$ cat src/rtl/elevator.sv
// -----------------------------------------------------------------------------
// elevator
// Single-car controller for a FLOORS-floor shaft using a collective (SCAN)
// policy. Call buttons are latched into a pending-call register. The car moves
// one floor every TRAVEL_CYCLES clocks, keeps its direction while calls remain
// ahead, and opens the door for DOOR_CYCLES clocks at each requested floor.
//
// Optional feature: define ELEVATOR_HOME_RETURN_EN to make an idle car with no
// pending calls return to floor 0 after HOME_IDLE_CYCLES idle cycles.
//
// Ports:
//   clk          in   1       rising-edge clock
//   rst          in   1       asynchronous active-high reset
//   floor_req    in   FLOORS  call buttons (a one-cycle pulse is enough)
//   floor_pos    out  POS_W   current car floor
//   door_open    out  1       door open
//   moving_up    out  1       car travelling upward
//   moving_down  out  1       car travelling downward
// -----------------------------------------------------------------------------
module elevator #(
    parameter int FLOORS           = 8,
    parameter int POS_W            = 3,
    parameter int TRAVEL_CYCLES    = 4,
    parameter int DOOR_CYCLES      = 4,
    parameter int HOME_IDLE_CYCLES = 16
) (
    input  logic              clk,
    input  logic              rst,
    input  logic [FLOORS-1:0] floor_req,
    output logic [POS_W-1:0]  floor_pos,
    output logic              door_open,
    output logic              moving_up,
    output logic              moving_down
);

    localparam int TMR_MAX = (TRAVEL_CYCLES > DOOR_CYCLES) ? TRAVEL_CYCLES : DOOR_CYCLES;
    localparam int TMR_W   = $clog2(TMR_MAX + 1);

    typedef enum logic [1:0] {
        ST_IDLE      = 2'd0,
        ST_MOVE_UP   = 2'd1,
        ST_MOVE_DOWN = 2'd2,
        ST_DOOR      = 2'd3
    } state_t;

    // Elaboration-time parameter sanity checks
    if ((1 << POS_W) < FLOORS) begin : g_pos_w_chk
        $error("POS_W too small for FLOORS");
    end
    if ((TRAVEL_CYCLES < 1) || (DOOR_CYCLES < 1) || (HOME_IDLE_CYCLES < 1)) begin : g_cyc_chk
        $error("cycle parameters must be >= 1");
    end

    // Any pending call strictly above pos
    function automatic logic calls_above(input logic [FLOORS-1:0] req, input logic [POS_W-1:0] pos);
        logic hit;
        hit = 1'b0;
        for (int f = 0; f < FLOORS; f++) begin
            if ((f > int'(pos)) && req[f]) begin
                hit = 1'b1;
            end else begin
                hit = hit;
            end
        end
        return hit;
    endfunction

    // Any pending call strictly below pos
    function automatic logic calls_below(input logic [FLOORS-1:0] req, input logic [POS_W-1:0] pos);
        logic hit;
        hit = 1'b0;
        for (int f = 0; f < FLOORS; f++) begin
            if ((f < int'(pos)) && req[f]) begin
                hit = 1'b1;
            end else begin
                hit = hit;
            end
        end
        return hit;
    endfunction

    // One-hot mask selecting floor pos
    function automatic logic [FLOORS-1:0] floor_mask(input logic [POS_W-1:0] pos);
        logic [FLOORS-1:0] m;
        m      = {FLOORS{1'b0}};
        m[pos] = 1'b1;
        return m;
    endfunction

    state_t              r_state;
    logic [POS_W-1:0]    r_floor_pos;
    logic [FLOORS-1:0]   r_req_q;
    logic                r_dir;      // 1 = up
    logic [TMR_W-1:0]    r_timer;

    state_t              w_state_nxt;
    logic [POS_W-1:0]    w_pos_nxt;
    logic [FLOORS-1:0]   w_req_nxt;
    logic                w_dir_nxt;
    logic [TMR_W-1:0]    w_timer_nxt;

    logic [FLOORS-1:0]   w_req_in;
    logic [FLOORS-1:0]   w_req_eff;
    logic [POS_W-1:0]    w_next_floor;
    logic                w_door_reload;
    logic                w_home_req;

`ifdef ELEVATOR_HOME_RETURN_EN
    localparam int HC_W = $clog2(HOME_IDLE_CYCLES + 1);

    logic [HC_W-1:0]     r_home_cnt;
    logic                w_home_cond;

    assign w_home_cond = (r_state == ST_IDLE) && (r_req_q == {FLOORS{1'b0}})
                         && (r_floor_pos != {POS_W{1'b0}});
    assign w_home_req  = w_home_cond && (r_home_cnt == HC_W'(HOME_IDLE_CYCLES - 1));

    // Idle-at-floor counter; clears whenever the car is busy, has calls, or is home
    always_ff @(posedge clk or posedge rst) begin
        if (rst) begin
            r_home_cnt <= {HC_W{1'b0}};
        end else if (w_home_cond && !w_home_req) begin
            r_home_cnt <= r_home_cnt + HC_W'(1);
        end else begin
            r_home_cnt <= {HC_W{1'b0}};
        end
    end
`else
    assign w_home_req = 1'b0;
`endif

    // Request intake: a press for the floor with the door open only restarts
    // the door timer and is never latched.
    always_comb begin
        w_req_in      = floor_req;
        w_door_reload = 1'b0;
        if (r_state == ST_DOOR) begin
            w_door_reload = floor_req[r_floor_pos];
            w_req_in      = floor_req & ~floor_mask(r_floor_pos);
        end else begin
            w_req_in[0] = floor_req[0] | w_home_req;
        end
        w_req_eff    = r_req_q | w_req_in;
        w_next_floor = (r_state == ST_MOVE_UP) ? (r_floor_pos + POS_W'(1))
                                               : (r_floor_pos - POS_W'(1));
    end

    // Next-state, position, pending-call and timer logic
    always_comb begin
        w_state_nxt = r_state;
        w_pos_nxt   = r_floor_pos;
        w_req_nxt   = w_req_eff;
        w_dir_nxt   = r_dir;
        w_timer_nxt = r_timer;
        case (r_state)
            ST_IDLE: begin
                if (r_req_q[r_floor_pos]) begin
                    w_state_nxt = ST_DOOR;
                    w_req_nxt   = w_req_eff & ~floor_mask(r_floor_pos);
                    w_timer_nxt = TMR_W'(DOOR_CYCLES - 1);
                end else if (calls_above(r_req_q, r_floor_pos)
                             && (!calls_below(r_req_q, r_floor_pos) || r_dir)) begin
                    w_state_nxt = ST_MOVE_UP;
                    w_dir_nxt   = 1'b1;
                    w_timer_nxt = TMR_W'(TRAVEL_CYCLES - 1);
                end else if (calls_below(r_req_q, r_floor_pos)) begin
                    w_state_nxt = ST_MOVE_DOWN;
                    w_dir_nxt   = 1'b0;
                    w_timer_nxt = TMR_W'(TRAVEL_CYCLES - 1);
                end else begin
                    w_state_nxt = ST_IDLE;
                end
            end
            ST_MOVE_UP, ST_MOVE_DOWN: begin
                if (r_timer != {TMR_W{1'b0}}) begin
                    w_timer_nxt = r_timer - TMR_W'(1);
                end else begin
                    // Arrival: the new floor's call may have arrived this very cycle
                    w_pos_nxt = w_next_floor;
                    if (w_req_eff[w_next_floor]) begin
                        w_state_nxt = ST_DOOR;
                        w_req_nxt   = w_req_eff & ~floor_mask(w_next_floor);
                        w_timer_nxt = TMR_W'(DOOR_CYCLES - 1);
                    end else if ((r_state == ST_MOVE_UP) ? calls_above(w_req_eff, w_next_floor)
                                                         : calls_below(w_req_eff, w_next_floor)) begin
                        w_timer_nxt = TMR_W'(TRAVEL_CYCLES - 1);
                    end else begin
                        w_state_nxt = ST_IDLE;
                        w_timer_nxt = {TMR_W{1'b0}};
                    end
                end
            end
            ST_DOOR: begin
                if (w_door_reload) begin
                    w_timer_nxt = TMR_W'(DOOR_CYCLES - 1);
                end else if (r_timer == {TMR_W{1'b0}}) begin
                    w_state_nxt = ST_IDLE;
                end else begin
                    w_timer_nxt = r_timer - TMR_W'(1);
                end
            end
            default: begin
                w_state_nxt = ST_IDLE;
                w_timer_nxt = {TMR_W{1'b0}};
            end
        endcase
    end

    // State and datapath registers
    always_ff @(posedge clk or posedge rst) begin
        if (rst) begin
            r_state     <= ST_IDLE;
            r_floor_pos <= {POS_W{1'b0}};
            r_req_q     <= {FLOORS{1'b0}};
            r_dir       <= 1'b1;
            r_timer     <= {TMR_W{1'b0}};
        end else begin
            r_state     <= w_state_nxt;
            r_floor_pos <= w_pos_nxt;
            r_req_q     <= w_req_nxt;
            r_dir       <= w_dir_nxt;
            r_timer     <= w_timer_nxt;
        end
    end

    assign floor_pos   = r_floor_pos;
    assign door_open   = (r_state == ST_DOOR);
    assign moving_up   = (r_state == ST_MOVE_UP);
    assign moving_down = (r_state == ST_MOVE_DOWN);

endmodule

$ cat config.mk
export PLATFORM = asap7
export DESIGN_NAME = elevator
export DESIGN_NICKNAME = d
export VERILOG_FILES = /design/src/rtl/elevator.sv
export SDC_FILE = /design/constraint.sdc
export NUM_CORES = 1
export LEC_CHECK = 0
export BUFFER_PORTS_ARGS = -buffer_cell BUFx4_ASAP7_75t_R
export CORE_MARGIN = 3
export CORE_UTILIZATION = 61
export CORNER = TC
export DETAILED_ROUTE_END_ITERATION = 8
export PLACE_DENSITY = 0.82
export SLEW_MARGIN = 20
export SYNTH_ARGS = -nofsm -noshare
export SYNTH_HDL_FRONTEND = slang
export SYNTH_SLANG_ARGS = --single-unit
$ cat constraint.sdc
# times in ps, capacitances in fF
create_clock -name clk -period 390 [get_ports clk]
set_input_delay 97.5 -clock clk [delete_from_list [all_inputs] [get_ports clk]]
set_output_delay 97.5 -clock clk [all_outputs]
set_load 2 [all_outputs]
; ---- Word-level counts from Yosys, hierarchy flattened
; Index checks and enable logic that the tools add are counted.
[totals]
in_bits = 10
n_memories = 0
output_inout_bits = 6
latchBits = 0
ram_bits = 0
rom_bits = 0
reg_bits = 17
elab_cells = 179
[op_classes]
n_reduce_logical = 42
n_bitwise = 8
shift = 0
n_div = 0
n_mux = 80
n_lt_le_gt_ge = 32
addsub = 3
eq_ne = 9
mul = 0
[op_table]
columns = operator, count
row1 = two-way mux 1 bit, 51
row2 = logical AND 1 bit, 31
row3 = AND 8 bit, 3
row4 = > comparator 3 bit (first input constant), 8
row5 = two-way mux 8 bit, 3
row6 = two-way mux 3 bit, 7
row7 = two-way mux 2 bit, 10
row8 = less-than comparator 3 bit (first input constant), 6
row9 = inverter 8 bit, 2
row10 = one-hot mux 8 bit (2 select lines), 1
row11 = > comparator 2 x 3 -> 1 bit (first input constant), 4
row12 = less-than comparator 1 x 3 -> 1 bit (first input constant), 4
row13 = less-than comparator 2 x 3 -> 1 bit (first input constant), 4
row14 = binary-select mux 1 bit (select 3 bit), 3
row15 = one-hot mux 3 bit (3 select lines), 1
row16 = less-than comparator 3 x 4 -> 1 bit (second input constant), 2
row17 = OR 8 bit, 1
row18 = two-way mux 7 bit, 1
row19 = demux 1 bit (select 3 bit), 2
row20 = greater-or-equal comparator 3 x 1 -> 1 bit (second input constant), 2
row21 = > comparator 1 x 3 -> 1 bit (first input constant), 2
row22 = inequality test 3 bit (second input constant), 2
row23 = one-hot mux 2 bit (3 select lines), 1
row24 = subtractor 3 x 1 -> 3 bit (second input constant), 2
row25 = 17 further kinds, 21

; ---- Logic depth before layout (Yosys ltp)
; Gate-level depths: netlist of the first run.
[depth]
depth_word = 24
ltp_mapped = 12
mapped_depth_nobuf = 9

; ---- Worst setup path after synthesis of the first run
; OpenSTA, ideal clock, no wires.
[synth_timing]
kind = register to register
from = register r_state[0]
to = register r_state[0]
n_path_buf = 3
t_required_ps = 371.2
path_stages_with_launch = 12
period_less_slack_ps = 355.7
path_slack_ps = 34.3
t_arrival_ps = 336.8
setup_time_ps = 18.8
path_cell_list = DFFASRHQNx1 BUFx6f OA21x2 OR3x1 BUFx3 OA22x2 AO32x1 BUFx3 NAND2x1 OA21x2 AND3x1 OR4x1
[synth_via]
elab_chain_cells = 17
word_cells_on_any_way = 69
classes_between = order compare (14) / eq/ne (7) / mux (30) / bitwise (1) / reduce/logical (17)
[synth_lines]
columns = element, line_no
row1 = "start, declared", 90  ; state_t r_state;
row2 = "start signal, assigned", 218  ; r_state <= w_state_nxt;
row3 = == test 2 x 1 -> 1 bit / == test 2 bit (equally long branches), --
row4 = "two-way mux 3 bit, or another cell as far along", 144  ; w_next_floor = (r_state == ST_MOVE_UP) ? (r_floor_pos + POS_W'(1))
row5 = "less-than comparator 1 x 3 -> 1 bit, or another cell as far along", 73  ; if ((f < int'(pos)) && req[f]) begin
row6 = logical AND 1 bit (on tied branches), "73, 59"
row7 = two-way mux 1 bit (on tied branches) (7 in series), "73, 59"
row8 = two-way mux 1 bit, 180  ; if (w_req_eff[w_next_floor]) begin
row9 = two-way mux 1 bit, 175  ; if (r_timer != {TMR_W{1'b0}}) begin
row10 = two-way mux 1 bit, 155  ; case (r_state)
row11 = two-way mux 1 bit, 184  ; end else if ((r_state == ST_MOVE_UP) ? calls_above(w_req_eff, w_next_floor)
row12 = inequality test 3 bit (no line), --
row13 = AND reduction 4 bit (no line), --
; Several ways; a longest one is shown, not always the timed one. The select of a mux whose other input is x is not followed.
; A chain may end at the register's enable or synchronous reset.

; ---- Worst setup path in the final report of the first run
[layout_timing]
from = register r_floor_pos[1] (netlist: floor_pos[1])
to = register r_req_q[3]
[layout_via]
elab_chain_cells = 13
word_cells_on_any_way = 29
classes_between = add/sub (2) / order compare (4) / mux (15) / bitwise (6) / reduce/logical (2)
[layout_lines]
columns = element, line_no
row1 = "start, declared", 91  ; logic [POS_W-1:0] r_floor_pos;
row2 = "start signal, assigned", 213  ; r_floor_pos <= {POS_W{1'b0}};
row3 = "start signal, assigned", 219  ; r_floor_pos <= w_pos_nxt;
row4 = less-than comparator 3 x 4 -> 1 bit (implied by the code) / greater-or-equal comparator 3 x 1 -> 1 bit (equally long branches), 86  ; m[pos] = 1'b1;
row5 = logical AND 1 bit (implied by the code), 86
row6 = two-way mux 1 bit (implied by the code), 86
row7 = demux 1 bit (select 3 bit), 86
row8 = inverter 8 bit, "139, 159"
row9 = AND 8 bit, 139  ; w_req_in = floor_req & ~floor_mask(r_floor_pos);
row10 = two-way mux 1 bit / two-way mux 7 bit (equally long branches), 137  ; if (r_state == ST_DOOR) begin
row11 = OR 8 bit, 143  ; w_req_eff = r_req_q | w_req_in;
row12 = binary-select mux 1 bit (select 3 bit), 180
row13 = two-way mux 1 bit (implied by the code), 180
row14 = two-way mux 8 bit, 180
row15 = two-way mux 8 bit, 175
row16 = one-hot mux 8 bit (2 select lines) *, 155
row17 = named net w_req_nxt[3], 98  ; logic [FLOORS-1:0] w_req_nxt;
row18 = "end signal, assigned", 214  ; r_req_q <= {FLOORS{1'b0}};
row19 = "end signal, assigned", 220  ; r_req_q <= w_req_nxt;
row20 = "end, declared", 92  ; logic [FLOORS-1:0] r_req_q;
; Mark *: on every way through the listed nets, which the timed path passes. The rest lies on a longest branch. The select of a mux whose other input is x is not followed.

==> results of run 1 <==
sequential cells by signal, summed over array words and instances, names as in the netlist:
signal and count:
r_state 2, r_dir 1, r_req_q 8, r_timer 3, floor_pos 3
worst paths after layout:
path,from,endpoint,slack (ps)
hold reg to reg,r_timer[2],r_timer[2],80
min in group clk,r_timer[2],r_timer[2],80
max in group asynchronous,rst,r_dir,272
setup / recovery,floor_pos[1],r_req_q[3],6
setup reg to reg,floor_pos[1],r_req_q[3],6
hold / removal,rst,r_req_q[4],77
power by group:
group	total (mW)	internal (mW)	switching [mW]	leakage, nW
combinational	0.545	0.261	0.284	23.4
clock	0.0280	0.0105	0.0175	0.273
sequential	0.109	0.0804	0.0289	3.24
total	0.682	0.352	0.330	26.9
layout make-up:
type                       count  share of cell area (%)
inverter                      24                    3.25
tap                           48                    4.22
multi-input combinational    190                    58.7
timing repair buffer          36                    11.3
clock buffer                   4                   0.878
tie                           17                    2.24
sequential                    17                    19.4
worst max-delay path, delay by kind of cell, from the launching register on:
kind,cells,cell delay [ps]
compound gates,5,134
buf+inv,4,105
flops,1,66
simple gates,2,58
cell usage in the layout (no fill, tap or decap):
master,n
AO21x1,34
OA21x2,26
INVx1,22
DFFASRHQNx1,17
TIEHIx1,17
AND3x1,16
BUFx4,15
NAND2x1,14
BUFx3,14
AND2x2,11
NOR2x1,11
OA211x2,11
OAI21x1,11
AOI21x1,9
AND4x1,7
OR3x1,6
BUFx6f,6
OR4x1,5
AO22x1,4
AO221x1,4
OR2x2,4
BUFx2,4
INVx2,2
OR5x1,2
AO32x1,2
XNOR2x2,2
OA22x2,2
NOR2x2,1
OR3x2,1
XOR2x2,1
OAI22x1,1
OA222x2,1
NAND3x1,1
AOI22x1,1
AOI221x1,1
AOI211x1,1
BUFx4f,1
stage by stage:
stage / util, % / power (mW) / setup slack (ps) / hold WS (ps) / cell area [um2]
2_1_floorplan: - / 0.560 / 34.3 / 73.9 / 29.6
3_3_place_gp: 73.4 / 0.638 / 9.83 / 80.5 / 32.6
3_5_place_dp: 73.4 / 0.639 / 5.75 / 81.8 / 32.6
4_1_cts: 74.6 / 0.675 / 7.34 / 77.6 / 33.2
5_1_grt: 74.7 / 0.702 / 0.211 / 78.4 / 33.2
6_report: 74.7 / 0.682 / 5.55 / 77.0 / 33.2
layer usage:
metal | vias up | wire, um | part of all wire (%)
M1 | 964 | - | -
M2 | 1351 | 240 | 33
M3 | 256 | 346 | 48
M4 | 19 | 112 | 16
M5 | 0 | 21 | 2.9
M6 | 0 | 0 | 0
M7 | - | 0 | 0
synthesized netlist by cell type (2+ instances only):
| master | count |
|---|---|
| AO21x1 | 34 |
| OA21x2 | 26 |
| INVx1 | 22 |
| DFFASRHQNx1 | 17 |
| AND3x1 | 16 |
| NAND2x1 | 14 |
| BUFx2 | 13 |
| AND2x2 | 11 |
| NOR2x1 | 11 |
| OA211x2 | 11 |
| OAI21x1 | 11 |
| AOI21x1 | 9 |
| AND4x1 | 7 |
| OR3x1 | 7 |
| OR4x1 | 5 |
| AO221x1 | 4 |
| AO22x1 | 4 |
| BUFx3 | 4 |
| OR2x2 | 4 |
| BUFx6f | 3 |
| AO32x1 | 2 |
| INVx2 | 2 |
| OA22x2 | 2 |
| OR5x1 | 2 |
| XNOR2x2 | 2 |
cells by family (layout without fill, tap and decap cells):
group,after synthesis,in the layout
AND/OR/NAND/NOR,79,79
flip-flops,17,17
other,1,17
AO/OA/AOI/OAI,108,108
buffers and inverters,45,64
XOR/XNOR,3,3
what timing repair did:
item	4_1_cts	5_1_grt
resized for setup	0	2
setup buffers	2	0
setup endpoints to repair	1	1
pin swaps	0	1
==> flow_metrics.tcl, run 1 <==
set metrics [dict create \
    post_drt_wl_per_cell_um 2.15 \
    grt_busiest_layer "M2" \
    cp-end-kind "register" \
    drt_wl_total_um 721 \
    crit_fanout 19 \
    firstDrtPassIters 3 \
    yosys_warnings 1 \
    rsz0062_at_grt "false" \
    synthAdderAreaFrac_pct 0 \
    skew_ps 5.44 \
    crit_chain "BUFx6f > INVx1 > BUFx4f > AND4x1 > OA21x2 > OA22x2 > AO32x1 > BUFx3 > OA21x2 > AO21x1 > AND2x2" \
    cts_root_buffer "BUFx2" \
    core_area_um2 44.4 \
    grtUsagem2_pct 11.7 \
    m3_usage_pct 9.97 \
    grt_pass1_wl_um 1110 \
    synthArstFlopShare_pct 100 \
    clkTransAtPathRegs_ps 34 \
    synth_flop_cell "DFFASRHQNx1" \
    io_buffers 15 \
    arrival_ps 417 \
    io_pins 16 \
    dp_cells 330 \
    seqCellArea_um2 6.44 \
    power_density_nw_per_um2 20600 \
    ys_seq_area_share_pct 22.3 \
    use_m4_pct 1.73 \
    placementRows 24 \
    insertion_delay_ps 47 \
    antenna_cells 0 \
    outcome "finished, final reports clean" \
    syn_area_um2 28.9 \
    grt_max_degree 21 \
    routabilityCongestion 0.579 \
    clock_sinks 17 \
    avgSynthCellArea_um2 0.114 \
    fill_cells 266 \
    h-tree-depth 1 \
    ys_ff_latch 17 \
    drtIter0Drc 86 \
    crit_top_cell "OA21x2" \
    start_util_pct 65.0 \
    hold_viol_final 0 \
    setup_viol 0 \
    ctsHoldBuffers 0 \
    stdcell_count 336 \
    place_hpwl_um 562 \
    overflow 0 \
    min_period_ps 384 \
    slowest_delay_ps 66 \
    num_vias 2590 \
    crit_type "register to register" \
    area_growth_pct 14.9 \
    drv_slew 0 \
    syn_inst 253 \
    cts_buffer_depth 2 \
    reg2reg_depth 11 \
    synth_compound_area_share_pct 40.6 \
    synth_cell_type_count 35 \
    dieArea_um2 166 \
    synth_top_cell_by_area "DFFASRHQNx1" \
    synth_top_area_share_pct 22.3 \
    ir_drop_mv 3.89 \
    p_leak_nw 26.9 \
    hold_path_class "primary input to asynchronous set/reset pin" \
    layout-drive-gt1-share_pct 35.4 \
    max_freq_mhz 2600 \
    drc_errors 0 \
    synth_comb_area_leader "compound AO/OA/AOI/OAI gates" \
    grt_pass1_vias 2205 \
    cts_buffers 3 \
    worst_slew_pin_slew_ps 77.9 \
    netlist_top_cells_area "DFFASRHQNx1, AO21x1, OA21x2" \
    nNetsFinal 299 \
    fin_crit_sh_pct 98.6 \
    required_ps 423 \
    die_h_um 12.9 \
    start_kind "register" \
    vias_per_cell 7.71 \
    cts_tree "built" \
    synth-simple-area-share_pct 25.2 \
    worst_path_max_delay_cell "DFFASRHQNx1" \
    synth_xor_area_share_pct 1.66 \
    die_w_um 12.9 \
    multiInputGateArea_um2 19.5 \
    maxCapViolCount 0 \
    grt.total_usage_pct 5.14 \
    max-slew-margin-rel_pct 75.6 \
    tns_ps 0 \
    ant_nets 0 \
]
Note: power is estimated with default switching activity, not from simulation.
==> run 2, diff against run 1 <==
CORE_ASPECT_RATIO = 0.5   (was unset)
MAX_ROUTING_LAYER = M5   (was unset)
==> run 2 against run 1 <==
Sequential cell count unchanged. First-iteration DRC count decreased by 2.3%. Final cell count decreased by 5.7%. Critical path depth decreased by 2. Critical path type unchanged. Fmax increased by 1.1%. Critical endpoint is now r_state[0]. Largest cell class unchanged. Sequential share of layout area increased by 0.52 points. Worst hold slack improved by 0.61 ps. Global-route usage increased by 1.8 points. Die area increased by 3.0%. Count of clock-buffer cells in the layout unchanged.
==> flow_metrics.tcl, run 2 (same netlist as run 1, synthesis figures left out) <==
set metrics [dict create \
    cts_tree "built" \
    cts_buffers 3 \
    grt_pass1_vias 2317 \
    pwr-share-seq_pct 15.9 \
    power.share.combinational_pct 79.9 \
    mostFrequentLayoutCells "AO21x1, OA21x2, INVx1" \
    setup_viol 0 \
    overflow 0 \
    outcome "finished, final reports clean" \
    io_buffers 15 \
    fill_cells 240 \
    maxCapViolCount 0 \
    top_register "r_req_q" \
    post_drt_wl_per_cell_um 2.43 \
    max-slew-margin-rel_pct 76.0 \
    holdPathStages 2 \
    die_h_um 10.9 \
    skew_ps 4.87 \
    slowest_delay_ps 74 \
    rsz0062_at_grt "false" \
    antenna_cells 0 \
    final_common_cell "AO21x1" \
    layout-drive-gt1-share_pct 34.3 \
    start_util_pct 65.1 \
    ir_drop_mv 9.25 \
    tns_ps 0 \
    vias_per_cell 8.25 \
    drtIter0Drc 84 \
    insertion_delay_ps 47 \
    switchingPower_mw 0.334 \
    p_total_mw 0.675 \
    core_area_um2 44.4 \
    min_period_ps 380 \
    crit_fanout 17 \
    final_util_pct 72.9 \
    netSwitchingFraction_pct 49.6 \
    dp_cells 312 \
    worst_path_max_delay_cell "DFFASRHQNx1" \
    firstDrtPassIters 4 \
    p_int_mw 0.340 \
    num_vias 2616 \
    dieArea_um2 171 \
    h-tree-depth 1 \
    power_density_nw_per_um2 20900 \
    grt.total_usage_pct 6.89 \
    wl_m4_um 169 \
    wl_m2_um 244 \
    largest_reg_flops 8 \
    hold_viol_final 0 \
    routabilityCongestion 0.705 \
    nNetsFinal 294 \
    max_freq_mhz 2630 \
    reg2reg_depth 9 \
    clkTransAtPathRegs_ps 33 \
    fin_crit_sh_pct 97.5 \
    grt_pass1_wl_um 1190 \
    wl_m3_um 340 \
    start_kind "register" \
    placementRows 17 \
    drt_wl_total_um 769 \
    hold_path_class "register to register" \
    stdcell_count 317 \
    worst_slew_pin_slew_ps 76.9 \
    place_hpwl_um 604 \
    p_leak_nw 26.3 \
    crit_top_cell "OA21x2" \
    required_ps 420 \
    final_area_um2 32.3 \
    die_w_um 15.7 \
    cts_buffer_depth 2 \
    clkPwrFrac_pct 4.2 \
    clock_sinks 17 \
    area_growth_pct 11.9 \
    crit_type "register to register" \
    ant_nets 0 \
    io_pins 16 \
    drc_errors 0 \
    cts_root_buffer "BUFx2" \
    crit_chain "BUFx6f > OA21x2 > OR3x1 > OA22x2 > AO32x1 > NAND2x1 > OA21x2 > AND3x1 > OR4x1" \
    cp-end-kind "register" \
    drv_slew 0 \
    grt_max_degree 23 \
    arrival_ps 410 \
    placed_area_um2 31.9 \
]
-- run 2: path summary, 6_finish.rpt --
path                               from          to  slack [ps]
max                        floor_pos[1]  r_state[0]          10
min                          r_timer[2]  r_timer[2]          78
max reg2reg                floor_pos[1]  r_state[0]          10
min reg2reg                  r_timer[2]  r_timer[2]          78
max in group asynchronous           rst       r_dir         273
min in group asynchronous           rst  r_timer[2]          78
-- run 2: metrics by stage --
step | worst slack, ps | hold slack (ps)
2_1_floorplan | 34.3 | 73.9
3_5_place_dp | 4.96 | 78.5
6_report | 9.92 | 77.6
4_1_cts | 9.05 | 77.4
3_3_place_gp | 14.2 | 77.2
5_1_grt | 2.92 | 80.8
-- run 2: cell type report --
type	instances	area, um2	area share [%]
tie cells	17	0.744	2.30
well taps	34	0.991	3.07
clock buffers	4	0.292	0.902
inverters	24	1.11	3.43
repair buffers	31	3.22	9.96
multi-input cells	190	19.5	60.4
flip-flops and latches	17	6.44	19.9
-- run 2: power by group through the flow --
stage	Sequential [mW]	Clock [mW]	Combinational [mW]
2_1_floorplan	0.0966	0	0.463
3_3_place_gp	0.110	0	0.516
3_5_place_dp	0.111	0	0.523
4_1_cts	0.107	0.0281	0.528
5_1_grt	0.109	0.0289	0.555
6_report	0.107	0.0281	0.539
-- run 2: timing repair --
item,in CTS,in global routing
hold buffers,0,0
setup buffers,1,0
cloned,0,0
gates resized for setup,0,3
setup endpoints to repair,1,4
-- run 2: layer usage --
| metal | GRT usage (%) | up-vias | share of wire [%] |
|---|---|---|---|
| M4 | 3.23 | 22 | 22 |
| M1 | - | 954 | - |
| M5 | 0.669 | 0 | 2.1 |
| M2 | 12.1 | 1345 | 32 |
| M6 | - | 0 | 0 |
| M3 | 9.79 | 295 | 44 |
| M7 | - | - | 0 |
-- run 2: worst max-delay path: cells and delay by family (launching register included) --
family / cells / cell delay, ps
AO/OA/AOI/OAI: 4 / 139
buffers and inverters: 1 / 32
flip-flops: 1 / 74
AND/OR/NAND/NOR: 4 / 111
